==> config.mk <==
export PLATFORM = ihp-sg13g2
export DESIGN_NAME = compute_clock_enable_ctrl_flat
export DESIGN_NICKNAME = d
export VERILOG_FILES = /design/src/rtl/compute_clock_enable_ctrl_if.sv /design/src/rtl/compute_clock_enable_ctrl.sv /design/src/flat_wrapper.sv
export SDC_FILE = /design/constraint.sdc
export NUM_CORES = 1
export LEC_CHECK = 0
export ABC_AREA = 1
export CAP_MARGIN = 20
export CELL_PAD_IN_SITES_DETAIL_PLACEMENT = 1
export CELL_PAD_IN_SITES_GLOBAL_PLACEMENT = 2
export CORE_UTILIZATION = 41
export DETAILED_ROUTE_END_ITERATION = 16
export DONT_BUFFER_PORTS = 1
export PLACE_DENSITY_LB_ADDON = 0.1
export SLEW_MARGIN = 15
export SYNTH_ARGS = -nofsm -noshare
export SYNTH_HDL_FRONTEND = slang
export SYNTH_SLANG_ARGS = --single-unit
export TNS_END_PERCENT = 10
==> constraint.sdc <==
create_clock -name clock -period 4.4 [get_ports clock]
set_input_delay 0 -clock clock [delete_from_list [all_inputs] [get_ports clock]]
set_output_delay 0 -clock clock [all_outputs]
set_load 0.01 [all_outputs]
==> src/rtl/compute_clock_enable_ctrl_if.sv <==
// Control bundle between the run controller and the compute clock enable block.
// Carries the request/stall inputs and registered status/enable outputs; no backpressure.
interface compute_clock_enable_ctrl_if #(
  parameter int COUNT_WIDTH = 32,
  parameter int STALL_SRCS  = 2
);
  logic                   locked;
  logic                   start;
  logic [COUNT_WIDTH-1:0] run_cycles;
  logic [STALL_SRCS-1:0]  stall_req;
  logic                   abort;
  logic                   compute_clock_en;
  logic                   busy;
  logic                   stalled;
  logic                   done;
  logic [COUNT_WIDTH-1:0] cycles_run;

  modport master (
    output locked, start, run_cycles, stall_req, abort,
    input  compute_clock_en, busy, stalled, done, cycles_run
  );

  modport slave (
    input  locked, start, run_cycles, stall_req, abort,
    output compute_clock_en, busy, stalled, done, cycles_run
  );
endinterface

==> src/rtl/compute_clock_enable_ctrl.sv <==
// Runs the compute clock for exactly run_cycles enabled cycles, gating it while stalled or unlocked.
// Enable is registered and rises 1 cycle after start; start while busy is dropped, no backpressure.
module compute_clock_enable_ctrl #(
  parameter int COUNT_WIDTH  = 32,
  parameter int STALL_SRCS   = 2,
  parameter int RESUME_DELAY = 2
) (
  input  logic                        clock,
  input  logic                        reset,
  compute_clock_enable_ctrl_if.slave  ctrl
);

  localparam int RCW = (RESUME_DELAY > 1) ? $clog2(RESUME_DELAY) : 1;
  localparam logic [RCW-1:0] RESUME_LOAD = RCW'(RESUME_DELAY - 1);

  localparam logic [2:0] IDLE   = 3'd0;
  localparam logic [2:0] RUN    = 3'd1;
  localparam logic [2:0] STALL  = 3'd2;
  localparam logic [2:0] RESUME = 3'd3;
  localparam logic [2:0] DONE   = 3'd4;

  logic [2:0]             state;
  logic [2:0]             state_nxt;
  logic [COUNT_WIDTH-1:0] target;
  logic [COUNT_WIDTH-1:0] target_nxt;
  logic [COUNT_WIDTH-1:0] cycles_run_q;
  logic [RCW-1:0]         resume_cnt;
  logic [RCW-1:0]         resume_nxt;
  logic                   clear_cnt;
  logic                   en_q;
  logic                   busy_q;
  logic                   stalled_q;
  logic                   done_q;
  logic                   gate_req;
  logic                   last_cycle;

  assign gate_req   = (|ctrl.stall_req) || !ctrl.locked;
  assign last_cycle = (cycles_run_q == (target - COUNT_WIDTH'(1)));

  always_comb begin
    state_nxt  = state;
    target_nxt = target;
    resume_nxt = resume_cnt;
    clear_cnt  = 1'b0;
    case (state)
      IDLE: begin
        if (ctrl.start && ctrl.locked) begin
          target_nxt = ctrl.run_cycles;
          clear_cnt  = 1'b1;
          state_nxt  = (ctrl.run_cycles == '0) ? DONE : RUN;
        end
      end
      RUN: begin
        // completion outranks a stall arriving on the final enabled cycle
        if (ctrl.abort) begin
          state_nxt = IDLE;
        end else if (last_cycle) begin
          state_nxt = DONE;
        end else if (gate_req) begin
          state_nxt = STALL;
        end
      end
      STALL: begin
        if (ctrl.abort) begin
          state_nxt = IDLE;
        end else if (!gate_req) begin
          resume_nxt = RESUME_LOAD;
          state_nxt  = RESUME;
        end
      end
      RESUME: begin
        if (ctrl.abort) begin
          state_nxt = IDLE;
        end else if (gate_req) begin
          state_nxt = STALL;
        end else if (resume_cnt == '0) begin
          state_nxt = RUN;
        end else begin
          resume_nxt = resume_cnt - RCW'(1);
        end
      end
      DONE: begin
        state_nxt = IDLE;
      end
      default: begin
        state_nxt = IDLE;
      end
    endcase
  end

  // outputs are decoded from the next state so they line up with the state register
  always_ff @(posedge clock or posedge reset) begin
    if (reset) begin
      state        <= IDLE;
      target       <= '0;
      resume_cnt   <= '0;
      cycles_run_q <= '0;
      en_q         <= 1'b0;
      busy_q       <= 1'b0;
      stalled_q    <= 1'b0;
      done_q       <= 1'b0;
    end else begin
      state      <= state_nxt;
      target     <= target_nxt;
      resume_cnt <= resume_nxt;
      en_q       <= (state_nxt == RUN);
      busy_q     <= (state_nxt != IDLE);
      stalled_q  <= (state_nxt == STALL) || (state_nxt == RESUME);
      done_q     <= (state_nxt == DONE);
      if (clear_cnt) begin
        cycles_run_q <= '0;
      end else if (en_q) begin
        cycles_run_q <= cycles_run_q + COUNT_WIDTH'(1);
      end
    end
  end

  assign ctrl.compute_clock_en = en_q;
  assign ctrl.busy             = busy_q;
  assign ctrl.stalled          = stalled_q;
  assign ctrl.done             = done_q;
  assign ctrl.cycles_run       = cycles_run_q;

endmodule

==> src/flat_wrapper.sv <==
// flat-port wrapper written by rule: the top's interface ports become plain ports
module compute_clock_enable_ctrl_flat 
#(
  parameter int COUNT_WIDTH  = 32,
  parameter int STALL_SRCS   = 2,
  parameter int RESUME_DELAY = 2
)
  (clock, reset, ctrl_locked, ctrl_start, ctrl_run_cycles, ctrl_stall_req, ctrl_abort, ctrl_compute_clock_en, ctrl_busy, ctrl_stalled, ctrl_done, ctrl_cycles_run);
  compute_clock_enable_ctrl_if #(.COUNT_WIDTH(COUNT_WIDTH), .STALL_SRCS(STALL_SRCS)) ctrl_i ();
  input  logic clock;
  input  logic reset;
  input wire logic [$bits(ctrl_i.locked)-1:0] ctrl_locked;
  input wire logic [$bits(ctrl_i.start)-1:0] ctrl_start;
  input wire logic [$bits(ctrl_i.run_cycles)-1:0] ctrl_run_cycles;
  input wire logic [$bits(ctrl_i.stall_req)-1:0] ctrl_stall_req;
  input wire logic [$bits(ctrl_i.abort)-1:0] ctrl_abort;
  output wire logic [$bits(ctrl_i.compute_clock_en)-1:0] ctrl_compute_clock_en;
  output wire logic [$bits(ctrl_i.busy)-1:0] ctrl_busy;
  output wire logic [$bits(ctrl_i.stalled)-1:0] ctrl_stalled;
  output wire logic [$bits(ctrl_i.done)-1:0] ctrl_done;
  output wire logic [$bits(ctrl_i.cycles_run)-1:0] ctrl_cycles_run;
  assign ctrl_i.locked = ctrl_locked;
  assign ctrl_i.start = ctrl_start;
  assign ctrl_i.run_cycles = ctrl_run_cycles;
  assign ctrl_i.stall_req = ctrl_stall_req;
  assign ctrl_i.abort = ctrl_abort;
  assign ctrl_compute_clock_en = ctrl_i.compute_clock_en;
  assign ctrl_busy = ctrl_i.busy;
  assign ctrl_stalled = ctrl_i.stalled;
  assign ctrl_done = ctrl_i.done;
  assign ctrl_cycles_run = ctrl_i.cycles_run;
  compute_clock_enable_ctrl #(.COUNT_WIDTH(COUNT_WIDTH), .STALL_SRCS(STALL_SRCS), .RESUME_DELAY(RESUME_DELAY)) u_core (.clock(clock), .reset(reset), .ctrl(ctrl_i));
endmodule
-- Yosys cells after proc, flatten, opt, wreduce, memory -nomap -nowiden
Index checks and enable logic that the tools add are counted.
- register bits after elaboration: 72
- bits in latches: 0
- bits in writable memories: 0
- ROM bits: 0
- output and inout port bits: 36
- logic and storage cells: 56
- memories: 0
- $add $sub $neg: 3
- multipliers: 0
- divide/modulo/power cells: 0
- $lt $le $gt $ge: 0
- eq/ne operators: 12
- shift operators: 0
- muxes and demuxes: 21
- bitwise operators: 0
- reduce and logical (&&, ||, !) cells: 12
- operators with widths (cell ; number):
    $mux 32 ; 2
    $add 32x1->32 const B ; 1
    $eq 32x32->1 ; 1
    $logic_not 32->1 ; 1
    $sub 32x1->32 const B ; 1
    $mux 3 ; 10
    $eq 3x2->1 const B ; 4
    $pmux 3 s4 ; 1
    $ne 2x2->1 const B ; 4
    $mux 1 ; 7
    $eq 3x1->1 const B ; 2
    $reduce_and 5->1 ; 1
    $reduce_bool 2->1 ; 2
    $eq 3x3->1 const B ; 1
    $logic_not 3->1 ; 1
    $reduce_bool 3->1 ; 1
    $logic_or 1x1->1 ; 2
    $pmux 1 s2 ; 1
    $reduce_and 2->1 ; 1
    $reduce_or 2->1 ; 1
    $logic_and 1x1->1 ; 1
    $logic_not 1->1 ; 1
    $sub 1x1->1 const B ; 1

-- Logic depth before layout (Yosys ltp)
Gate-level depths: netlist (run 1).
- depth after elaboration: 8
- mapped depth: 28
- depth with buffers taken out: 28

-- Worst setup path before layout (run 1)
OpenSTA, ideal clock, no wires.
- path kind: reg-to-reg
- start: register u_core.target[0]
- end: register u_core.busy_q, in the netlist u_core.ctrl.busy
- library setup time: 0.122 ns
- arrival time: 2.551 ns
- data required time: 4.278 ns
- path slack: 1.727 ns
- cell stages (with the launch flop): 23
- path buffers: 0
- clock period less this slack: 2.673 ns
- path through: dfrbpq_1 > nor2_2 > nand4_1 > nor3_2 > nand4_1 > nor3_2 > nand4_1 > nor3_2 > nand4_1 > nor3_2 > nand4_1 > nor3_2 > nand3_1 > nor2_2 > nand2_2 > nand2_1 > nand2_1 > nor2_1 > nand3_1 > nand2_1 > nand2_2 > nor2_2 > nand2_1
- cells in the longest elaborated chain, start to end: 6
- RTL lines (element ; RTL line ; RTL):
    from (decl) ; compute_clock_enable_ctrl.sv:24 ; logic [COUNT_WIDTH-1:0] target;
    from (signal assigned) ; compute_clock_enable_ctrl.sv:104 ; target <= target_nxt;
    $sub 32x1->32 ; compute_clock_enable_ctrl.sv:38 ; assign last_cycle = (cycles_run_q == (target - COUNT_WIDTH'(1)));
    $eq 32x32->1 ; compute_clock_enable_ctrl.sv:38 ;
    $mux 3 ; compute_clock_enable_ctrl.sv:57 ; end else if (last_cycle) begin
    $mux 3 ; compute_clock_enable_ctrl.sv:55 ; if (ctrl.abort) begin
    $pmux 3 s4 ; compute_clock_enable_ctrl.sv:45 ; case (state)
    via u_core.state_nxt[1] ; compute_clock_enable_ctrl.sv:23 ; logic [2:0] state_nxt;
    $reduce_bool 3->1 ; compute_clock_enable_ctrl.sv:107 ; busy_q <= (state_nxt != IDLE);
    to (signal assigned) ; compute_clock_enable_ctrl.sv:107 ;
    to (decl) ; compute_clock_enable_ctrl.sv:31 ; logic busy_q;
The timed path passes the listed nets, and every way through them passes these cells.
A chain may end at the register's enable or synchronous reset.

-- Worst setup path in the final report (run 1)
- start: register u_core.target[0]
- end: register u_core.state[1]
- cells in the longest elaborated chain, start to end: 5
- RTL lines (element ; RTL line ; RTL):
    $sub 32x1->32 ; compute_clock_enable_ctrl.sv:38 ;
    $eq 32x32->1 ; compute_clock_enable_ctrl.sv:38 ;
    $mux 3 ; compute_clock_enable_ctrl.sv:57 ;
    $mux 3 ; compute_clock_enable_ctrl.sv:55 ;
    $pmux 3 s4 ; compute_clock_enable_ctrl.sv:45 ;
    via u_core.state_nxt[1] ; compute_clock_enable_ctrl.sv:23 ;
    to (signal assigned) ; compute_clock_enable_ctrl.sv:103 ; state <= state_nxt;
    to (decl) ; compute_clock_enable_ctrl.sv:22 ; logic [2:0] state;
The timed path passes the listed nets, and every way through them passes these cells.

==> flow_summary.ini, run 1 <==
[run_status]
outcome = complete, but fails checks
failed_checks = max-fanout violations

[detailed_routing]
wl_per_cell_um = 23.3
vias = 3709
dr.pass1.iters = 4
ant_nets = 0
drt-total-wl_mm = 15.6
drt_iter0_drc = 111
vias_per_cell = 5.54
drc_errors = 0

[finish]
antennaDiodeCount = 0
ff_latch_area_um2 = 3430
multi_input_area_um2 = 3460
drive_gt1_frac = 0.0404
area_growth_pct = 15.2
fill_cells = 1310
nets = 700

[sta]
tightest_slew_ns = 0.298
relSlewSlack = 0.881
post-route-period-util = 0.801
fanout_violations = 1
fmax_mhz = 284
final-hold-violation-count = 0
final.min_clock_period_ns = 3.53
rsz0062_at_grt = false
fin_worst_skew_ns = 0.00772
slew_violations = 0
tns_ns = 0
setup_viol = 0

[critical_path]
endpoint_kind = flip-flop
path_class = reg -> reg
crit_fanout = 5
critPathArrivalTime_ns = 3.74
worst_path_largest_cell_delay_ns = 0.39
slowest_stage = dlygate4sd3_1
startpoint_type = flip-flop
worst_ep_required_time_ns = 4.61
path_delay_family = simple AND/OR/NAND/NOR gates
cp_num_cells = 21
rr_worst_depth = 21
crit_buf_inv = 1
crit_chain = nor2_2 -> nand4_1 -> nor3_2 -> nand4_1 -> nor3_2 -> nand4_1 -> nor3_2 -> nand4_1 -> nor3_2 -> nand4_1 -> nor3_2 -> nand3_1 -> nor2_2 -> nand2_2 -> nand2_1 -> nand2_1 -> nor2_1 -> nand3_1 -> nand2_1 -> nand2_2 -> dlygate4sd3_1

[placed_design]
io_buffers = 0
hpwl_mm = 12.5
place.gp.congestion = 0.480

[global_routing]
grt_start_max_net_pins = 17
grt_util_all_layers = 0.0752
grt_pass1_vias = 3988
grt_pass1_wl_mm = 25.0
grt_overflow = 0
antenna_found_initial = 0

[clock_network]
post_cts_resize_count = 0
cts_sinks = 70
clkTransAtPathRegs_ns = 0.04
cts_max_level = 4
cts_buffer_depth = 2
numCtsBuffers = 17
clock_latency_ns = 0.33
root_buffer = buf_4
cts_tree = done

[synth]
syn_area_per_cell_um2 = 12.8
ys_types = 23
ys_ff_latch = 70
netlist_area_um2 = 7570
yosys_warnings = 1
seq_area_frac_synth = 0.453
netlist_instances = 591
syn_nets = 630

[floorplanning]
nWellTaps = 0
die_area_um2 = 29200
ios = 75
core_region_area_um2 = 17900
die_w_um = 171
num_rows = 35
initial_core_util = 0.422
die_h_um = 171

[power]
power_leakage_nw = 547
power_mw = 1.70
powerDensity_nw_per_um2 = 196
ir_worst_vdd_mv = 2.26

[worst_hold_path]
whs_path_depth = 6
hold_path.class = in -> reg

[run]
drv_cap = 0
power breakdown:
part           switching, mW  internal (mW)
combinational          0.128         0.0983
sequential            0.0529          0.963
clock                  0.182          0.280
cells in the final DEF (no fill, tap or decap):
cell           synthesis  routed
nand2b_1               2       2
xor2_1                 1       1
o21ai_1               36      36
nor2b_1                1       1
and2_1                 2       2
dfrbpq_1              70      70
nand2_2                2       2
xnor2_1               19      19
inv_1                110     120
mux2_1                 1       1
nor2_1                67      67
buf_4                  0       1
nand3b_1               1       1
nor3_1                48      48
nor2_2                 3       3
nor3_2                 5       5
nand3_1               41      41
nor4_1                 4       4
and3_1                 1       1
a21o_1                 1       1
buf_1                 11      25
nand2_1              143     143
dlygate4sd3_1          0      37
buf_8                  0      16
a21oi_1                6       6
nand4_1               16      16
layer usage:
metal   vias to the layer above  routed length, um  track usage
Metal4                        0                122     0.000156
Metal2                     1619               8960        0.192
Metal1                     2069                  -            -
Metal3                       21               6540        0.117
Metal5                        -                  0            0
sequential cells by signal, summed over array words and instances, names as in the netlist:
signal                        flops
u_core.state                      2
u_core.ctrl.cycles_run           32
u_core.ctrl.busy                  1
u_core.target                    32
u_core.resume_cnt                 1
u_core.ctrl.done                  1
u_core.ctrl.compute_clock_en      1
cells in the mapped netlist (all sizes together):
cell	count	share of area
nand4	16	0.023
xnor2	19	0.036
o21ai	36	0.043
mux2	1	0.0024
nor4	4	0.0058
inv	110	0.079
nor3	53	0.068
a21o	1	0.0017
nor2	70	0.069
xor2	1	0.0019
buf	11	0.011
and2	2	0.0024
nand3	41	0.049
dfrbpq	70	0.45
a21oi	6	0.0072
and3	1	0.0017
nand2b	2	0.0024
nor2b	1	0.0012
nand2	145	0.14
nand3b	1	0.0017
stage by stage:
step	std cells	setup WS [ns]	util	hold WS [ns]	area [um2]
global placement	605	1.20	0.428	0.126	7670
global route	669	0.472	0.487	0.0245	8720
finish	669	0.874	0.487	0.0170	8720
floorplan	591	1.73	-	0.114	7570
detailed placement	605	1.11	0.428	0.120	7670
CTS	669	0.854	0.487	0.0122	8720
worst reg2reg max path, stage delays in order, from the launching register on:
cell,delay [ns]
dfrbpq_1,0.22
nor2_2,0.09
nand4_1,0.19
nor3_2,0.15
nand4_1,0.27
nor3_2,0.16
nand4_1,0.21
nor3_2,0.12
nand4_1,0.26
nor3_2,0.15
nand4_1,0.20
nor3_2,0.15
nand3_1,0.19
nor2_2,0.12
nand2_2,0.11
nand2_1,0.05
nand2_1,0.05
nor2_1,0.06
nand3_1,0.11
nand2_1,0.07
nand2_2,0.07
dlygate4sd3_1,0.39
repair_timing:
item                                   4_1_cts  5_1_grt
setup buffers                                0        0
hold buffers                                37        0
endpoints found under the hold margin       41        0
path summary, 6_finish.rpt:
check,from,endpoint,slack [ns]
worst max register to register,u_core.target[0],u_core.state[1],0.87
worst min register to register,u_core.target[31],u_core.target[31],0.30
min in group asynchronous,reset,u_core.ctrl.compute_clock_en,0.33
worst max-delay path,u_core.target[0],u_core.state[1],0.87
worst min-delay path,ctrl_locked,u_core.ctrl.done,0.02
max in group asynchronous,reset,u_core.target[14],3.30
cell families (layout without fill, tap and decap cells):
kind of cell              count (synthesis)  after routing  synth area share
xor gates and xnor gates                 20             20            0.0384
muxes                                     1              1           0.00240
buffers and inverters                   121            199            0.0897
AOI/OAI and AO/OA                        43             43            0.0520
and+or+nand+nor                         336            336             0.364
DFF                                      70             70             0.453
final cells by class:
class | count | share of cell area
multi-input cells | 400 | 0.397
repair buffers | 62 | 0.0901
clock inverters | 10 | 0.00624
inverters | 110 | 0.0687
clock buffers | 17 | 0.0450
flip-flops and latches | 70 | 0.393
No activity file was read; power rests on OpenSTA's default activity.
==> inputs of run 2 (changes only) <==
Settings changed: CORE_UTILIZATION 41 to 35.
Clock period 4.4 ns to 3.23 ns, I/O delays scaled along.
==> flow_summary.ini, run 2 (same netlist as run 1, synthesis figures left out) <==
[critical_path]
startpoint_type = flip-flop
worst_path_largest_cell_delay_ns = 0.21
startpoint = u_core.target[0]
slowest_stage = dfrbpq_1
path_class = reg -> reg
cp_common_cell = nand3_1
crit_buf_inv = 1
critPathArrivalTime_ns = 3.07
path_delay_family = simple AND/OR/NAND/NOR gates
r2r_start = u_core.target[0]
crit_fanout = 5
worst_ep_required_time_ns = 3.40
endpoint_kind = flip-flop
crit_chain = nor2_2 -> nand4_1 -> nor3_2 -> nand4_1 -> nor3_2 -> nand3_1 -> nor3_1 -> nand3_1 -> buf_1 -> nand3_1 -> nand2_1 -> nor3_1 -> nand3_1 -> nor3_1 -> nand3_1 -> nor3_1 -> nand3_1 -> nor2_1 -> nand3_1 -> nand2_1 -> nand2_2 -> nor2_2 -> nand2_1

[power]
ir_worst_vdd_mv = 2.37
clkPwrFrac = 0.386
p_int_mw = 2.19
power_leakage_nw = 730
pwr-share-comb = 0.112
p_sw_mw = 0.563
power_mw = 2.76
power.share.sequential = 0.502
swShare = 0.204
powerDensity_nw_per_um2 = 302

[placed_design]
io_buffers = 0
place_area_um2 = 7700
hpwl_mm = 13.0
dp_slack_ns = 0.0251
place.gp.congestion = 0.473

[sta]
rsz0062_at_grt = true
final-hold-violation-count = 0
post-route-period-util = 0.898
fin_worst_skew_ns = 0.0181
tightest_slew_ns = 0.319
fanout_violations = 1
fmax_mhz = 345
tns_ns = 0
worst_slack_ns = 0.329
final.min_clock_period_ns = 2.90
setup_viol = 0
relSlewSlack = 0.873
slew_violations = 0

[finish]
layout_commonest_cell = nand2_1
layout_common_cells = nand2_1 (141), inv_1 (120), dfrbpq_1 (69)
ff_latch_area_um2 = 3430
post-route-cell-area_um2 = 9140
drive_gt1_frac = 0.0578
nets = 706
antennaDiodeCount = 0
multi_input_area_um2 = 3510
area_growth_pct = 20.8
fill_cells = 1521
final_util = 0.435

[global_routing]
grt_pass1_wl_mm = 26.4
antenna_found_initial = 0
grt_pass1_vias = 4112
grt_start_max_net_pins = 17
grt_util_all_layers = 0.0701
grt_overflow = 0

[floorplanning]
initial_core_util = 0.360
die_w_um = 182
nWellTaps = 0
die_h_um = 182
die_area_um2 = 33100
core_region_area_um2 = 21000
ios = 75
num_rows = 38

[detailed_routing]
vias = 3804
drc_errors = 0
dr.pass1.iters = 4
ant_nets = 0
vias_per_cell = 5.64
drt-total-wl_mm = 16.5
drt_iter0_drc = 148
wl_per_cell_um = 24.4

[clock_network]
clock_latency_ns = 0.30
cts_buffer_depth = 2
cts_max_level = 4
numCtsBuffers = 17
root_buffer = buf_8
cts_tree = done
clkTransAtPathRegs_ns = 0.03
cts_sinks = 70

[worst_hold_path]
hold_path.class = in -> async

[run_status]
outcome = complete, but fails checks
failed_checks = max-fanout violations

[run]
drv_cap = 0
==> run 2: repair_timing <==
action                                 CTS  global route
setup buffers                            0             6
resized for setup                        1            10
pin swaps                                0             5
endpoints found under the hold margin   35             0
setup endpoints to repair                1             9
hold buffers                            33             0
==> run 2: worst paths after layout <==
check / to / slack, ns / depth (start not counted)
min in group clock: u_core.state[1] / 0.02 / 4
min reg2reg: u_core.target[31] / 0.30 / 2
max in group asynchronous: u_core.target[12] / 2.27 / 5
max reg2reg: u_core.ctrl.busy / 0.33 / 23
min: u_core.resume_cnt / 0.02 / 1
max: u_core.ctrl.busy / 0.33 / 23
==> run 2: through the flow <==
stage          hold slack, ns  std cells
2_1_floorplan           0.114        591
3_3_place_gp            0.119        609
3_5_place_dp            0.121        609
4_1_cts               0.00674        669
5_1_grt                0.0302        675
6_report               0.0167        675
==> run 2: final cells by class <==
| class | instances | area share |
|---|---|---|
| multi-input cells | 400 | 0.384 |
| flip-flops and latches | 70 | 0.375 |
| repair buffers | 68 | 0.0870 |
| clock buffers | 17 | 0.0820 |
| inverters | 110 | 0.0655 |
| clock inverters | 10 | 0.00596 |
==> run 2: worst register-to-register path, stage delays in order (launching register included) <==
cell and delay (ns):
dfrbpq_1 0.21, nor2_2 0.09, nand4_1 0.16, nor3_2 0.14
nand4_1 0.17, nor3_2 0.14, nand3_1 0.20, nor3_1 0.13
nand3_1 0.13, buf_1 0.11, nand3_1 0.05, nand2_1 0.07
nor3_1 0.18, nand3_1 0.12, nor3_1 0.11, nand3_1 0.10
nor3_1 0.11, nand3_1 0.13, nor2_1 0.09, nand3_1 0.11
nand2_1 0.06, nand2_2 0.07, nor2_2 0.05, nand2_1 0.05
==> run 2: per-layer routing <==
layer,track usage,part of all wire,vias to the layer above,wire length [um]
Metal5,0,0,-,0
Metal3,0.110,0.43,27,7090
Metal2,0.178,0.56,1690,9260
Metal1,-,-,2087,-
Metal4,0,0.0069,0,113
==> run 2: power by group through the flow <==
stage               registers (mW)  clock network [mW]  logic [mW]
detailed placement            1.40                   0       0.282
CTS                           1.39                1.09       0.309
global placement              1.39                   0       0.273
global route                  1.40                1.13       0.357
floorplan                     1.38                   0       0.226
finish                        1.38                1.07       0.309
==> inputs of run 3 (changes only) <==
Settings changed: ABC_AREA 1 to unset, PLACE_DENSITY set to 0.85, PLACE_DENSITY_LB_ADDON 0.1 to unset.
==> flow_summary.ini, run 3 <==
[clock_network]
root_buffer = buf_8
post_cts_resize_count = 0
clkTransAtPathRegs_ns = 0.03
cts_tree = done
numCtsBuffers = 17
cts_sinks = 70
clock_latency_ns = 0.29
cts_buffer_depth = 2
cts_max_level = 4
cts_setup_buffers = 0

[global_routing]
grt_util_all_layers = 0.0767
grt_pass1_vias = 3884
grt_pass1_wl_mm = 29.3
grt_start_max_net_pins = 17
antenna_found_initial = 0
grt_overflow = 0

[synth]
synth_top_area_cell = dfrbpq_1
syn_nets = 530
yosysMostFrequentCell = dfrbpq_1
netlist_area_um2 = 7930
synthFlopType = dfrbpq_1
seq_area_frac_synth = 0.433
synth_common_cells = dfrbpq_1 (70), nor2_1 (54), nand2_1 (33)
syn_area_per_cell_um2 = 16.1
yosys_warnings = 1
ys_ff_latch = 70
yosysTopAreaCellShare = 0.433
ys_types = 35
netlist_instances = 491
synth_area_leaders = dfrbpq_1 (43%), mux2_1 (6.0%), xor2_1 (5.5%), nor2_1 (4.9%), xnor2_1 (4.9%)

[placed_design]
placedCellCount = 474
hpwl_mm = 14.4
place_area_um2 = 7710
place.gp.congestion = 0.538
io_buffers = 0

[critical_path]
path_class = reg -> reg
rr_endpoint = u_core.ctrl.cycles_run[31]
reg2reg_slack_ns = 0.97
crit_buf_inv = 0
slowest_stage = nand4_1
cp_common_cell = and4_1
worst_ep_required_time_ns = 3.41
endpoint_kind = flip-flop
startpoint_type = flip-flop
critPathArrivalTime_ns = 2.43
r2r_start = u_core.ctrl.cycles_run[2]
rr_worst_depth = 8
worst_path_largest_cell_delay_ns = 0.38
crit_fanout = 7
path_delay_family = simple AND/OR/NAND/NOR gates
crit_chain = and4_1 -> nand4_1 -> or3_1 -> nor4_2 -> and4_1 -> nand3_1 -> xor2_1 -> nor2_1

[sta]
tns_ns = 0
tightest_slew_ns = 0.615
final.min_clock_period_ns = 2.26
slew_violations = 0
relSlewSlack = 0.755
post-route-period-util = 0.699
final-hold-violation-count = 0
rsz0062_at_grt = false
fmax_mhz = 443
fanout_violations = 1
fin_worst_skew_ns = 0.00728
setup_viol = 0

[floorplanning]
initial_core_util = 0.359
die_area_um2 = 34400
ios = 75
nWellTaps = 0
die_w_um = 185
num_rows = 39
die_h_um = 185
core_region_area_um2 = 22100

[worst_hold_path]
hold_path.class = in -> reg
min_from = ctrl_run_cycles[28]
hold_end = u_core.ctrl.done
whs_path_depth = 4

[finish]
post-route-cell-area_um2 = 9170
nets = 572
finalNonFillerCells = 541
area_growth_pct = 15.6
layout_commonest_cell = dfrbpq_1
fill_cells = 1491
antennaDiodeCount = 0
drive_gt1_frac = 0.0555
layout_common_cells = dfrbpq_1 (70), nor2_1 (54), dlygate4sd3_1 (40)

[power]
clkPwrFrac = 0.369
power_leakage_nw = 818
swShare = 0.215
p_sw_mw = 0.618
p_int_mw = 2.26
power.share.sequential = 0.503
powerDensity_nw_per_um2 = 314
pwr-share-comb = 0.127
ir_worst_vdd_mv = 4.34

[detailed_routing]
vias = 3629
drt_iter0_drc = 170
drt-total-wl_mm = 19.0
drc_errors = 0
wl_per_cell_um = 35.1
dr.pass1.iters = 6
vias_per_cell = 6.71
ant_nets = 0

[run_status]
failed_checks = max-fanout violations
outcome = complete, but fails checks

[run]
drv_cap = 0
==> run 3: changes by cell type after synthesis, sizes merged, moves of 23 or more <==
cell	delta
nand2	-112
inv	-92
buf	+32
xor2	+29
mux2	+25
nor4	+25
nand3	-24
nor3	-23
==> run 3: layout make-up <==
type / instances / area [um2] / share of cell area
repair buffers: 66 / 844 / 0.0920
flip-flops and latches: 70 / 3430 / 0.374
clock buffers: 17 / 749 / 0.0817
multi-input cells: 360 / 3990 / 0.435
clock inverters: 10 / 54.4 / 0.00594
inverters: 18 / 98.0 / 0.0107
==> run 3: repair_timing <==
item	in CTS	in global routing
setup endpoints to repair	0	0
hold buffers	40	0
endpoints found under the hold margin	44	0
==> run 3: logic make-up (layout without fill, tap and decap cells) <==
kind of cell	Yosys count	after routing	synth area share
compound gates	40	40	0.0515
xor+xnor	57	57	0.104
simple gates	237	237	0.288
flops	70	70	0.433
buf+inv	61	111	0.0639
mux	26	26	0.0595
==> run 3: routing by layer <==
layer,routed length [um],global-route usage
Metal2,9840,0.183
Metal3,8850,0.129
Metal4,301,0
Metal5,0,0
==> run 3: stage by stage <==
| step | power [mW] | hold slack (ns) | worst slack (ns) | utilization |
|---|---|---|---|---|
| after floorplan | 1.71 | 0.0956 | 1.41 | - |
| after global placement | 1.77 | 0.105 | 1.08 | 0.349 |
| after detailed placement | 1.78 | 0.103 | 0.969 | 0.349 |
| after CTS | 2.89 | 0.00142 | 0.957 | 0.415 |
| after global routing | 2.98 | 0.0161 | 0.800 | 0.415 |
| final | 2.87 | 0.00889 | 0.974 | 0.415 |
==> run 3: worst max-delay path by stage <==
stage                              start                          to  slack (ns)  depth (start not counted)
2_1_floorplan           u_core.target[0]            u_core.ctrl.done        1.41                         11
5_1_grt        u_core.ctrl.cycles_run[2]  u_core.ctrl.cycles_run[31]        0.80                          8
4_1_cts        u_core.ctrl.cycles_run[2]  u_core.ctrl.cycles_run[31]        0.96                          8
3_5_place_dp   u_core.ctrl.cycles_run[2]  u_core.ctrl.cycles_run[31]        0.97                          8
6_report       u_core.ctrl.cycles_run[2]  u_core.ctrl.cycles_run[31]        0.97                          8
3_3_place_gp   u_core.ctrl.cycles_run[2]  u_core.ctrl.cycles_run[31]        1.08                          8
==> run 3: power groups by stage <==
stage	clock network, mW	registers (mW)	logic, mW
2_1_floorplan	0	1.38	0.327
3_3_place_gp	0	1.45	0.315
3_5_place_dp	0	1.46	0.325
4_1_cts	1.08	1.45	0.365
5_1_grt	1.11	1.46	0.407
6_report	1.06	1.45	0.366
==> run 3: tightest hold or removal path, delay by kind of cell <==
family | cells | cell delay [ns]
AND/OR/NAND/NOR | 3 | 0.22
AO/OA/AOI/OAI | 1 | 0.05
